### src/rtl/phase_bank.sv
// Double-buffered phase/pwm_en register bank for all transducer channels.
// Command words land in a shadow copy; COMMIT moves shadow to active, optionally on a PWM period boundary.
module phase_bank #(
  parameter int unsigned NUM_CHANNELS = 4,
  parameter int unsigned PHASE_WIDTH  = 8,
  parameter int unsigned SYNC_COMMIT  = 1
) (
  input  logic                                clk,
  input  logic                                rst_n,
  input  logic                                in_valid,
  output logic                                in_ready,
  input  logic [31:0]                         in_data,
  input  logic                                period_sync,
  output logic [NUM_CHANNELS*PHASE_WIDTH-1:0] phases,
  output logic [NUM_CHANNELS-1:0]             pwm_ens,
  output logic                                commit_done,
  output logic [7:0]                          err_count
);

  localparam int unsigned BANK_W = NUM_CHANNELS * PHASE_WIDTH;

  localparam logic [7:0] OP_WRITE  = 8'h00;
  localparam logic [7:0] OP_BCAST  = 8'h01;
  localparam logic [7:0] OP_COMMIT = 8'h02;
  localparam logic [7:0] OP_CLEAR  = 8'h03;

  typedef enum logic [1:0] {
    IDLE      = 2'd0,
    WAIT_SYNC = 2'd1,
    APPLY     = 2'd2
  } state_t;

  state_t                   state_q, state_d;
  logic [BANK_W-1:0]        shadow_ph_q, shadow_ph_d;
  logic [NUM_CHANNELS-1:0]  shadow_en_q, shadow_en_d;
  logic [7:0]               err_q, err_d;
  logic                     ready_q, ready_d;
  logic [BANK_W-1:0]        phases_q;
  logic [NUM_CHANNELS-1:0]  pwm_ens_q;
  logic                     done_q;
  logic                     apply_c;
  logic                     accept_c;

  logic [7:0]             opcode;
  logic [7:0]             addr;
  logic [PHASE_WIDTH-1:0] phase_val;
  logic                   en_val;
  logic                   addr_ok;
  logic                   unused_bits;

  assign opcode      = in_data[31:24];
  assign en_val      = in_data[16];
  assign addr        = in_data[15:8];
  assign phase_val   = in_data[PHASE_WIDTH-1:0];
  assign addr_ok     = {1'b0, addr} < 9'(NUM_CHANNELS);
  assign unused_bits = ^{in_data[23:17], in_data[7:0]};
  assign accept_c    = in_valid && ready_q;

  // Next-state, shadow update and error accounting
  always_comb begin
    state_d     = state_q;
    shadow_ph_d = shadow_ph_q;
    shadow_en_d = shadow_en_q;
    err_d       = err_q;
    apply_c     = 1'b0;
    unique case (state_q)
      IDLE: begin
        if (accept_c) begin
          unique case (opcode)
            OP_WRITE: begin
              if (addr_ok) begin
                for (int unsigned i = 0; i < NUM_CHANNELS; i++) begin
                  if (addr == 8'(i)) begin
                    shadow_ph_d[i*PHASE_WIDTH +: PHASE_WIDTH] = phase_val;
                    shadow_en_d[i]                            = en_val;
                  end
                end
              end else if (err_q != 8'hFF) begin
                err_d = err_q + 8'd1;
              end
            end
            OP_BCAST: begin
              for (int unsigned i = 0; i < NUM_CHANNELS; i++) begin
                shadow_ph_d[i*PHASE_WIDTH +: PHASE_WIDTH] = phase_val;
                shadow_en_d[i]                            = en_val;
              end
            end
            OP_COMMIT: state_d = (SYNC_COMMIT != 0) ? WAIT_SYNC : APPLY;
            OP_CLEAR: begin
              shadow_ph_d = '0;
              shadow_en_d = '0;
            end
            default: begin
              if (err_q != 8'hFF) err_d = err_q + 8'd1;
            end
          endcase
        end
      end
      WAIT_SYNC: begin
        if (period_sync) state_d = APPLY;
      end
      APPLY: begin
        apply_c = 1'b1;
        state_d = IDLE;
      end
      default: state_d = IDLE;
    endcase
    ready_d = (state_d == IDLE);
  end

  always_ff @(posedge clk or negedge rst_n) begin
    if (!rst_n) begin
      state_q     <= IDLE;
      shadow_ph_q <= '0;
      shadow_en_q <= '0;
      err_q       <= '0;
      ready_q     <= 1'b0;
      phases_q    <= '0;
      pwm_ens_q   <= '0;
      done_q      <= 1'b0;
    end else begin
      state_q     <= state_d;
      shadow_ph_q <= shadow_ph_d;
      shadow_en_q <= shadow_en_d;
      err_q       <= err_d;
      ready_q     <= ready_d;
      done_q      <= apply_c;
      if (apply_c) begin
        phases_q  <= shadow_ph_q;
        pwm_ens_q <= shadow_en_q;
      end
    end
  end

  assign in_ready    = ready_q;
  assign phases      = phases_q;
  assign pwm_ens     = pwm_ens_q;
  assign commit_done = done_q;
  assign err_count   = err_q;

endmodule

### config.mk
export PLATFORM = asap7
export DESIGN_NAME = phase_bank
export DESIGN_NICKNAME = d
export VERILOG_FILES = /design/src/rtl/phase_bank.sv
export SDC_FILE = /design/constraint.sdc
export NUM_CORES = 1
export LEC_CHECK = 0
export ABC_AREA = 1
export BUFFER_PORTS_ARGS = -buffer_cell BUFx4_ASAP7_75t_R
export CAP_MARGIN = 20
export CORE_MARGIN = 1
export CORE_UTILIZATION = 36
export CORNER = TC
export DETAILED_ROUTE_END_ITERATION = 10
export GPL_TIMING_DRIVEN = 0
export SLEW_MARGIN = 20
export SYNTH_ARGS = -nofsm -noshare
export SYNTH_HDL_FRONTEND = slang
export SYNTH_SLANG_ARGS = --single-unit
### constraint.sdc
# times in ps, capacitances in fF
create_clock -name clk -period 625 [get_ports clk]
set_clock_uncertainty 5 [all_clocks]
set_input_delay 125 -clock clk [delete_from_list [all_inputs] [get_ports clk]]
set_output_delay 125 -clock clk [all_outputs]
set_load 3 [all_outputs]
=== Yosys cells after proc, flatten, opt, wreduce, memory -nomap -nowiden ===
Index checks and enable logic that the tools add are counted.

* Input port bits: 36
* Output and inout bits: 46
* Bits in registers: 84
* Word-level logic and storage cells: 64

* Add/subtract/negate cells: 1
* Reductions and logical operators: 12
* Bitwise gates (word level): 1
* Equal/unequal tests: 15
* Muxes and demuxes: 20
* $lt $le $gt $ge: 1

{| class="wikitable"
|+ Operators with widths
! operator !! count
|-
| 32-bit case mux with 3 select lines || 1
|-
| 8-bit 2-to-1 mux || 6
|-
| 8-bit by 2-bit equality test with 1-bit output (second input constant) || 4
|-
| 32-bit 2-to-1 mux || 1
|-
| 5-bit AND reduction || 4
|-
| 8-bit by 1-bit equality test with 1-bit output (second input constant) || 2
|-
| 8-bit zero test || 2
|-
| 8-bit case mux with 2 select lines || 1
|-
| 2-bit != test (second input constant) || 6
|-
| 4-bit case mux with 3 select lines || 1
|-
| 8-bit by 1-bit adder with 8-bit output (second input constant) || 1
|-
| 8-bit by 3-bit < comparator with 1-bit output (second input constant) || 1
|-
| 8-bit != test (second input constant) || 1
|-
| 2-bit 2-to-1 mux || 3
|-
| 1-bit 2-to-1 mux || 5
|-
| 2-bit zero test || 2
|-
| 4-bit 2-to-1 mux || 1
|-
| 2-bit case mux with 2 select lines || 1
|-
| 4-bit AND reduction || 1
|-
| 3-bit nonzero test || 1
|-
| 3-bit OR reduction || 1
|-
| 2-bit by 1-bit equality test with 1-bit output (second input constant) || 1
|-
| 2-bit equality test (second input constant) || 1
|-
| 1-bit logical AND || 1
|-
| 1-bit NOT || 1
|}

=== Logic depth before layout (Yosys ltp) ===
Gate-level depths: netlist of run 1.

* Word-level depth: 5
* Gate-level depth with buffers: 9
* Mapped depth without buffers: 8

=== Least setup slack after synthesis of run 1 ===
OpenSTA, ideal clock, no wires.

* Path kind: input port to flip-flop
* Start point: input in_data[28]
* End point: register shadow_en_q[0]
* Slack: 293.8 ps
* Data arrival time: 317.5 ps
* Library setup time: 8.6 ps
* Required time: 611.4 ps
* Path buffers: 1
* Stages: 8
* Cells stage by stage: NOR2x1 > NAND2x2 > NOR2x2 > AOI21x1 > NOR2x2 > BUFx12f > NAND3x1 > NAND2x1

* Longest elaborated chain between the ends: 3

{| class="wikitable"
|+ Ends and longest elaborated chain
! what !! RTL line !! RTL
|-
| start, declared || 12 || <nowiki>input logic [31:0] in_data,</nowiki>
|-
| 8-bit by 2-bit equality test with 1-bit output (tied with other cells) || 69 || <nowiki>unique case (opcode)</nowiki>
|-
| 3-bit nonzero test (no source line) / 2-bit != test (equally long branches) || - ||
|-
| 5-bit AND reduction (no source line) || - ||
|-
| end signal, assigned || 124 || <nowiki>shadow_en_q <= shadow_en_d;</nowiki>
|-
| end, declared || 35 || <nowiki>logic [NUM_CHANNELS-1:0] shadow_en_q, shadow_en_d;</nowiki>
|}

Parallel ways exist; a longest one is shown, timed or not.
A chain may end at the register's enable or synchronous reset.

=== Worst setup path after layout of run 1 ===
* Start point: register err_q[5], in the netlist err_count[5]
* End point: output err_count[5]

{| class="wikitable"
|+ RTL lines
! what !! RTL line !! RTL
|-
| start, declared || 36 || <nowiki>logic [7:0] err_q, err_d;</nowiki>
|-
| start signal, assigned || 125 || <nowiki>err_q <= err_d;</nowiki>
|-
| end, declared || 17 || <nowiki>output logic [7:0] err_count</nowiki>
|}

No word-level cell between the ends.

==> impl_metrics.py, run 1 <==
metrics = {
    "sta": {
        "setup_tns_ps": 0,
        "fmax_ghz": 2.97,
        "fin_crit_ps": 337,
        "worst_pin_slew_ps": 91.6,
        "slew_headroom": 0.714,
        "slew_viol_final": 0,
        "grt_setup_unrepaired": "no",
        "fin_crit_sh": 0.540,
        "setup_viol": 0,
        "hold_viol_final": 0,
    },
    "floorplanning": {
        "die_area_sq_um": 241,
        "num_rows": 49,
        "ios": 82,
        "fp.coreArea_sq_um": 179,
        "start_util": 0.369,
        "dieHeight_um": 15.5,
        "die_x_um": 15.5,
    },
    "setup_path": {
        "critPathLaunchType": "register",
        "crit_fanout": 4,
        "slowest_delay_ps": 72,
        "crit_family": "flip-flops",
        "cp-end-kind": "output pin",
        "crit_chain": "INVx1 > BUFx4",
        "timing.critical_path.buf_inv": 2,
        "cp_data_required_time_ps": 495,
        "crit_path_top_delay_cell": "DFFASRHQNx1",
        "worst_ep_arrival_time_ps": 207,
        "critPathKind": "register to output pin",
    },
    "synth": {
        "postSynthAreaPerCell_sq_um": 0.145,
        "synth_area_leaders": "DFFASRHQNx1, NAND3x1, OAI21x1",
        "netlist_area_sq_um": 66.0,
        "synth_top_area_share": 0.483,
        "synthesis.yosys.warnings": 1,
        "ys_ff_latch": 84,
        "seq_area_frac_synth": 0.483,
        "syn_inst": 456,
        "synth.largest_area_cell": "DFFASRHQNx1",
        "ys_types": 25,
    },
    "route": {
        "first_pass_iters": 4,
        "vias": 4216,
        "detail_route.vias_per_cell": 5.79,
        "drt_iter0_drc": 139,
        "wire_per_inst_um": 1.74,
        "wl_um": 1270,
        "final_antenna_net_count": 0,
        "drc_errors": 0,
    },
    "clock_tree": {
        "htreeDepth": 3,
        "path_clk_slew_ps": 25,
        "postCtsSetupRepairBufs": 0,
        "insertion_delay_ps": 65,
        "cts_max_path_buffers": 2,
        "cts_hold_buf": 0,
        "cts_tree": "built",
        "cts.sink_count": 84,
        "clockRootBuffer": "BUFx4",
        "cts_resized": 0,
        "cts-buffers-inserted": 9,
    },
    "final_layout": {
        "multi_input_area_sq_um": 27.8,
        "utilization": 0.462,
        "seq_area_sq_um": 31.8,
        "area_growth_pct": 25.2,
        "fin_area_sq_um": 82.6,
        "fill_cells": 934,
        "layout_commonest_cell": "INVx1",
        "antennaDiodeCount": 0,
        "finalNonFillerCells": 728,
        "drive_above_1_share": 0.229,
        "nets": 662,
        "final_cell_mix": "INVx1, DFFASRHQNx1, TIEHIx1",
    },
    "placement": {
        "placed_cells": 711,
        "dp_hpwl_um": 932,
        "port_buffers": 74,
        "placed_area_sq_um": 80.0,
        "gp_congestion": 0.541,
    },
    "run": {
        "drv_cap": 0,
    },
    "min_path": {
        "hold_class": "register to register",
    },
    "outcome": {
        "status": "completed",
    },
    "global_route": {
        "grtUsageTotal": 0.0664,
        "grt_pass1_wl_um": 2040,
        "grt_pass1_vias": 4013,
        "grt_max_degree": 85,
        "grt_overflow": 0,
    },
    "power": {
        "ir_drop_v": 0.00132,
        "p_per_area_mw_per_mm2": 3550,
        "total_power_w": 0.000293,
        "cellLeakagePower_nw": 65.1,
    },
}
## per-layer routing
layer	routed length, um	track usage
M4	102	0.0238
M2	498	0.151
M7	0	0
M6	0	0
M3	625	0.129
M5	40	0.0225
## worst reg2reg max path: cells and delay by family (launching register included)
kind | cells | stage delay, ps
simple gates | 4 | 99
buf+inv | 2 | 74
compound gates | 2 | 48
flops | 1 | 72
## through the flow
| stage | hold WS [ps] | worst slack, ps |
|---|---|---|
| 4_1_cts | 56.0 | 284 |
| 6_report | 56.4 | 288 |
| 3_5_place_dp | 56.7 | 243 |
| 3_3_place_gp | 56.1 | 247 |
| 2_1_floorplan | 53.9 | 294 |
| 5_1_grt | 58.9 | 276 |
## sequential cells by signal (all words and copies together), names as in the netlist
| name | count |
|---|---|
| commit_done | 1 |
| err_count | 8 |
| in_ready | 1 |
| phases | 32 |
| pwm_ens | 4 |
| shadow_en_q | 4 |
| shadow_ph_q | 32 |
| state_q | 2 |
## cell families after synthesis
| family | count (synthesis) | synth area share |
|---|---|---|
| xor+xnor | 7 | 0.0170 |
| buf+inv | 114 | 0.0944 |
| compound gates | 94 | 0.151 |
| flops | 84 | 0.483 |
| simple gates | 156 | 0.254 |
| other cells | 1 | 0.000663 |
## cell usage after synthesis, drive strengths merged
master	number
TIEHI	1
NOR2	54
AOI21	4
BUF	18
XNOR2	1
OA21	4
XOR2	6
AND3	1
OAI21	48
AND2	12
DFFASRHQN	84
OA22	1
INV	96
NAND3	38
OR2	1
OR4	1
AOI211	1
NAND2	49
AO21	36
## final timing paths
path	start	end	slack (ps)	cells past startpoint
hold / removal	err_count[7]	err_count[7]	56	1
max in group asynchronous	rst_n	shadow_ph_q[22]	453	3
setup / recovery	err_count[5]	err_count[5]	288	2
setup reg to reg	state_q[1]	shadow_ph_q[18]	309	8
min in group asynchronous	rst_n	err_count[6]	70	2
hold reg to reg	err_count[7]	err_count[7]	56	1
## final cells by class
class	count	area share
Sequential cell	84	0.386
Multi-Input combinational cell	257	0.337
Timing Repair Buffer	76	0.102
Inverter	96	0.0516
Tie cell	84	0.0445
Tap cell	98	0.0346
Buffer	18	0.0238
Clock buffer	12	0.0178
Clock inverter	3	0.00282
## where the power goes
part	total (W)	internal (W)	switching (W)
Sequential	0.000119	0.000112	0.00000753
Clock	0.0000990	0.0000453	0.0000537
Combinational	0.0000751	0.0000337	0.0000414
Total	0.000293	0.000191	0.000103
(Power assumes the default switching activity.)
==> run 2, diff against run 1 <==
==> constraint.sdc (replaced) <==
# times in ps, capacitances in fF
create_clock -name clk -period 330 [get_ports clk]
set_clock_uncertainty 5 [all_clocks]
set_input_delay 66 -clock clk [delete_from_list [all_inputs] [get_ports clk]]
set_output_delay 66 -clock clk [all_outputs]
set_load 3 [all_outputs]
==> run 2 against run 1 <==
Effect of this change: hold slack worse by 45 ps; setup slack got worse by 260 ps; global-route usage unchanged; core utilization hardly changed; die area is the same; power up 89%; cell count did not move; critical endpoint is now shadow_ph_q[25].
==> impl_metrics.py, run 2 (synthesis results as in run 1) <==
metrics = {
    "clock_tree": {
        "cts.sink_count": 84,
        "path_clk_slew_ps": 26,
        "cts_tree": "built",
        "cts_hold_buf": 0,
        "clockRootBuffer": "BUFx4",
        "cts_max_path_buffers": 2,
        "postCtsSetupRepairBufs": 0,
        "insertion_delay_ps": 65,
        "htreeDepth": 3,
        "cts_resized": 0,
        "cts-buffers-inserted": 9,
    },
    "sta": {
        "fmax_ghz": 3.28,
        "hold_viol_final": 0,
        "slew_viol_final": 0,
        "slew_headroom": 0.719,
        "fin_crit_ps": 304,
        "grt_setup_unrepaired": "no",
        "fin_crit_sh": 0.923,
        "setup_viol": 0,
        "worst_pin_slew_ps": 90.0,
        "setup_tns_ps": 0,
    },
    "setup_path": {
        "critPathLaunchType": "register",
        "crit_fanout": 10,
        "worst_ep_arrival_time_ps": 345,
        "cp-end-kind": "register",
        "critPathKind": "register to register",
        "cp_data_required_time_ps": 371,
    },
    "placement": {
        "gp_congestion": 0.541,
        "dp_hpwl_um": 932,
        "placed_cells": 711,
        "port_buffers": 74,
    },
    "route": {
        "drt_iter0_drc": 139,
        "first_pass_iters": 4,
        "m3_length_um": 624,
        "route.m4.wl_um": 105,
        "wire_per_inst_um": 1.74,
        "wl_um": 1270,
        "detail_route.vias_per_cell": 5.76,
        "drt-m2-wl_um": 497,
        "vias": 4191,
        "drc_errors": 0,
        "final_antenna_net_count": 0,
    },
    "min_path": {
        "hold_class": "input port to asynchronous set/reset pin",
    },
    "final_layout": {
        "nets": 662,
        "antennaDiodeCount": 0,
        "finalNonFillerCells": 728,
        "area_growth_pct": 25.3,
        "final_cell_mix": "INVx1, DFFASRHQNx1, TIEHIx1",
        "multi_input_area_sq_um": 27.8,
        "layout_commonest_cell": "INVx1",
        "seq_area_sq_um": 31.8,
        "drive_above_1_share": 0.229,
        "fill_cells": 936,
    },
    "outcome": {
        "status": "completed",
    },
    "global_route": {
        "grt_overflow": 0,
        "grt_pass1_wl_um": 2040,
        "grtUsageTotal": 0.0664,
        "grt_max_degree": 85,
        "grt_pass1_vias": 4013,
    },
    "floorplanning": {
        "start_util": 0.369,
        "die_x_um": 15.5,
        "ios": 82,
        "fp.coreArea_sq_um": 179,
        "num_rows": 49,
        "dieHeight_um": 15.5,
        "die_area_sq_um": 241,
    },
    "power": {
        "ir_drop_v": 0.00250,
        "p_per_area_mw_per_mm2": 6720,
        "cellLeakagePower_nw": 65.3,
    },
    "run": {
        "drv_cap": 0,
    },
}
## run 2: changes by cell type in the layout (fill, tap and decap cells not counted)
| cell | change |
|---|---|
| BUFx2 | -3 |
| BUFx3 | +3 |
## run 2: report_power, final
part	switching [W]	leakage (nW)	internal [W]
Clock	0.000102	2.11	0.0000858
Combinational	0.0000783	50.9	0.0000639
Sequential	0.0000143	12.3	0.000211
Total	0.000194	65.3	0.000361
## run 2: per-layer routing
layer / vias to the layer above / GRT usage / part of all wire
M7: - / 0 / 0
M6: 0 / 0 / 0
M5: 0 / 0.0225 / 0.032
M4: 41 / 0.0238 / 0.083
M3: 200 / 0.129 / 0.49
M2: 2302 / 0.151 / 0.39
M1: 1648 / - / -
## run 2: final timing paths
check | end | slack, ps | cells past startpoint | start
max reg2reg | shadow_ph_q[25] | 26 | 8 | state_q[1]
max | shadow_ph_q[25] | 26 | 8 | state_q[1]
min | err_count[6] | 11 | 2 | rst_n
min in group clk | state_q[1] | 18 | 2 | period_sync
min reg2reg | err_count[7] | 56 | 1 | err_count[7]
max in group asynchronous | shadow_ph_q[22] | 216 | 3 | rst_n
## run 2: stage by stage
stage / hold slack (ps) / util / power (W) / cell area [sq um] / setup slack [ps]
after detailed placement: 56.7 / 0.448 / 0.000371 / 80.0 / 7.04
after floorplan: 39.8 / - / 0.000329 / 69.6 / 46.5
final: 11.0 / 0.463 / 0.000555 / 82.6 / 25.5
after global routing: 7.40 / 0.463 / 0.000577 / 82.6 / 9.14
after CTS: 15.8 / 0.457 / 0.000557 / 81.7 / 14.6
after global placement: 56.1 / 0.448 / 0.000369 / 80.0 / 10.7
## run 2: final cells by class
class,count,area share
multi-input cells,257,0.337
plain buffers,18,0.0244
clock inverters,3,0.00282
clock buffers,12,0.0178
tie cells,84,0.0445
well taps,98,0.0346
repair buffers,76,0.102
inverters,96,0.0515
flip-flops and latches,84,0.385
## run 2: critical path, cell delays in order, from the launching register on
cell and delay [ps]:
DFFASRHQNx1 72, INVx1 21, NOR2x1 14, NAND2x1 33, AOI211x1 27, NAND2x2 37, BUFx3 42, OAI21x1 16
NAND2x1 15
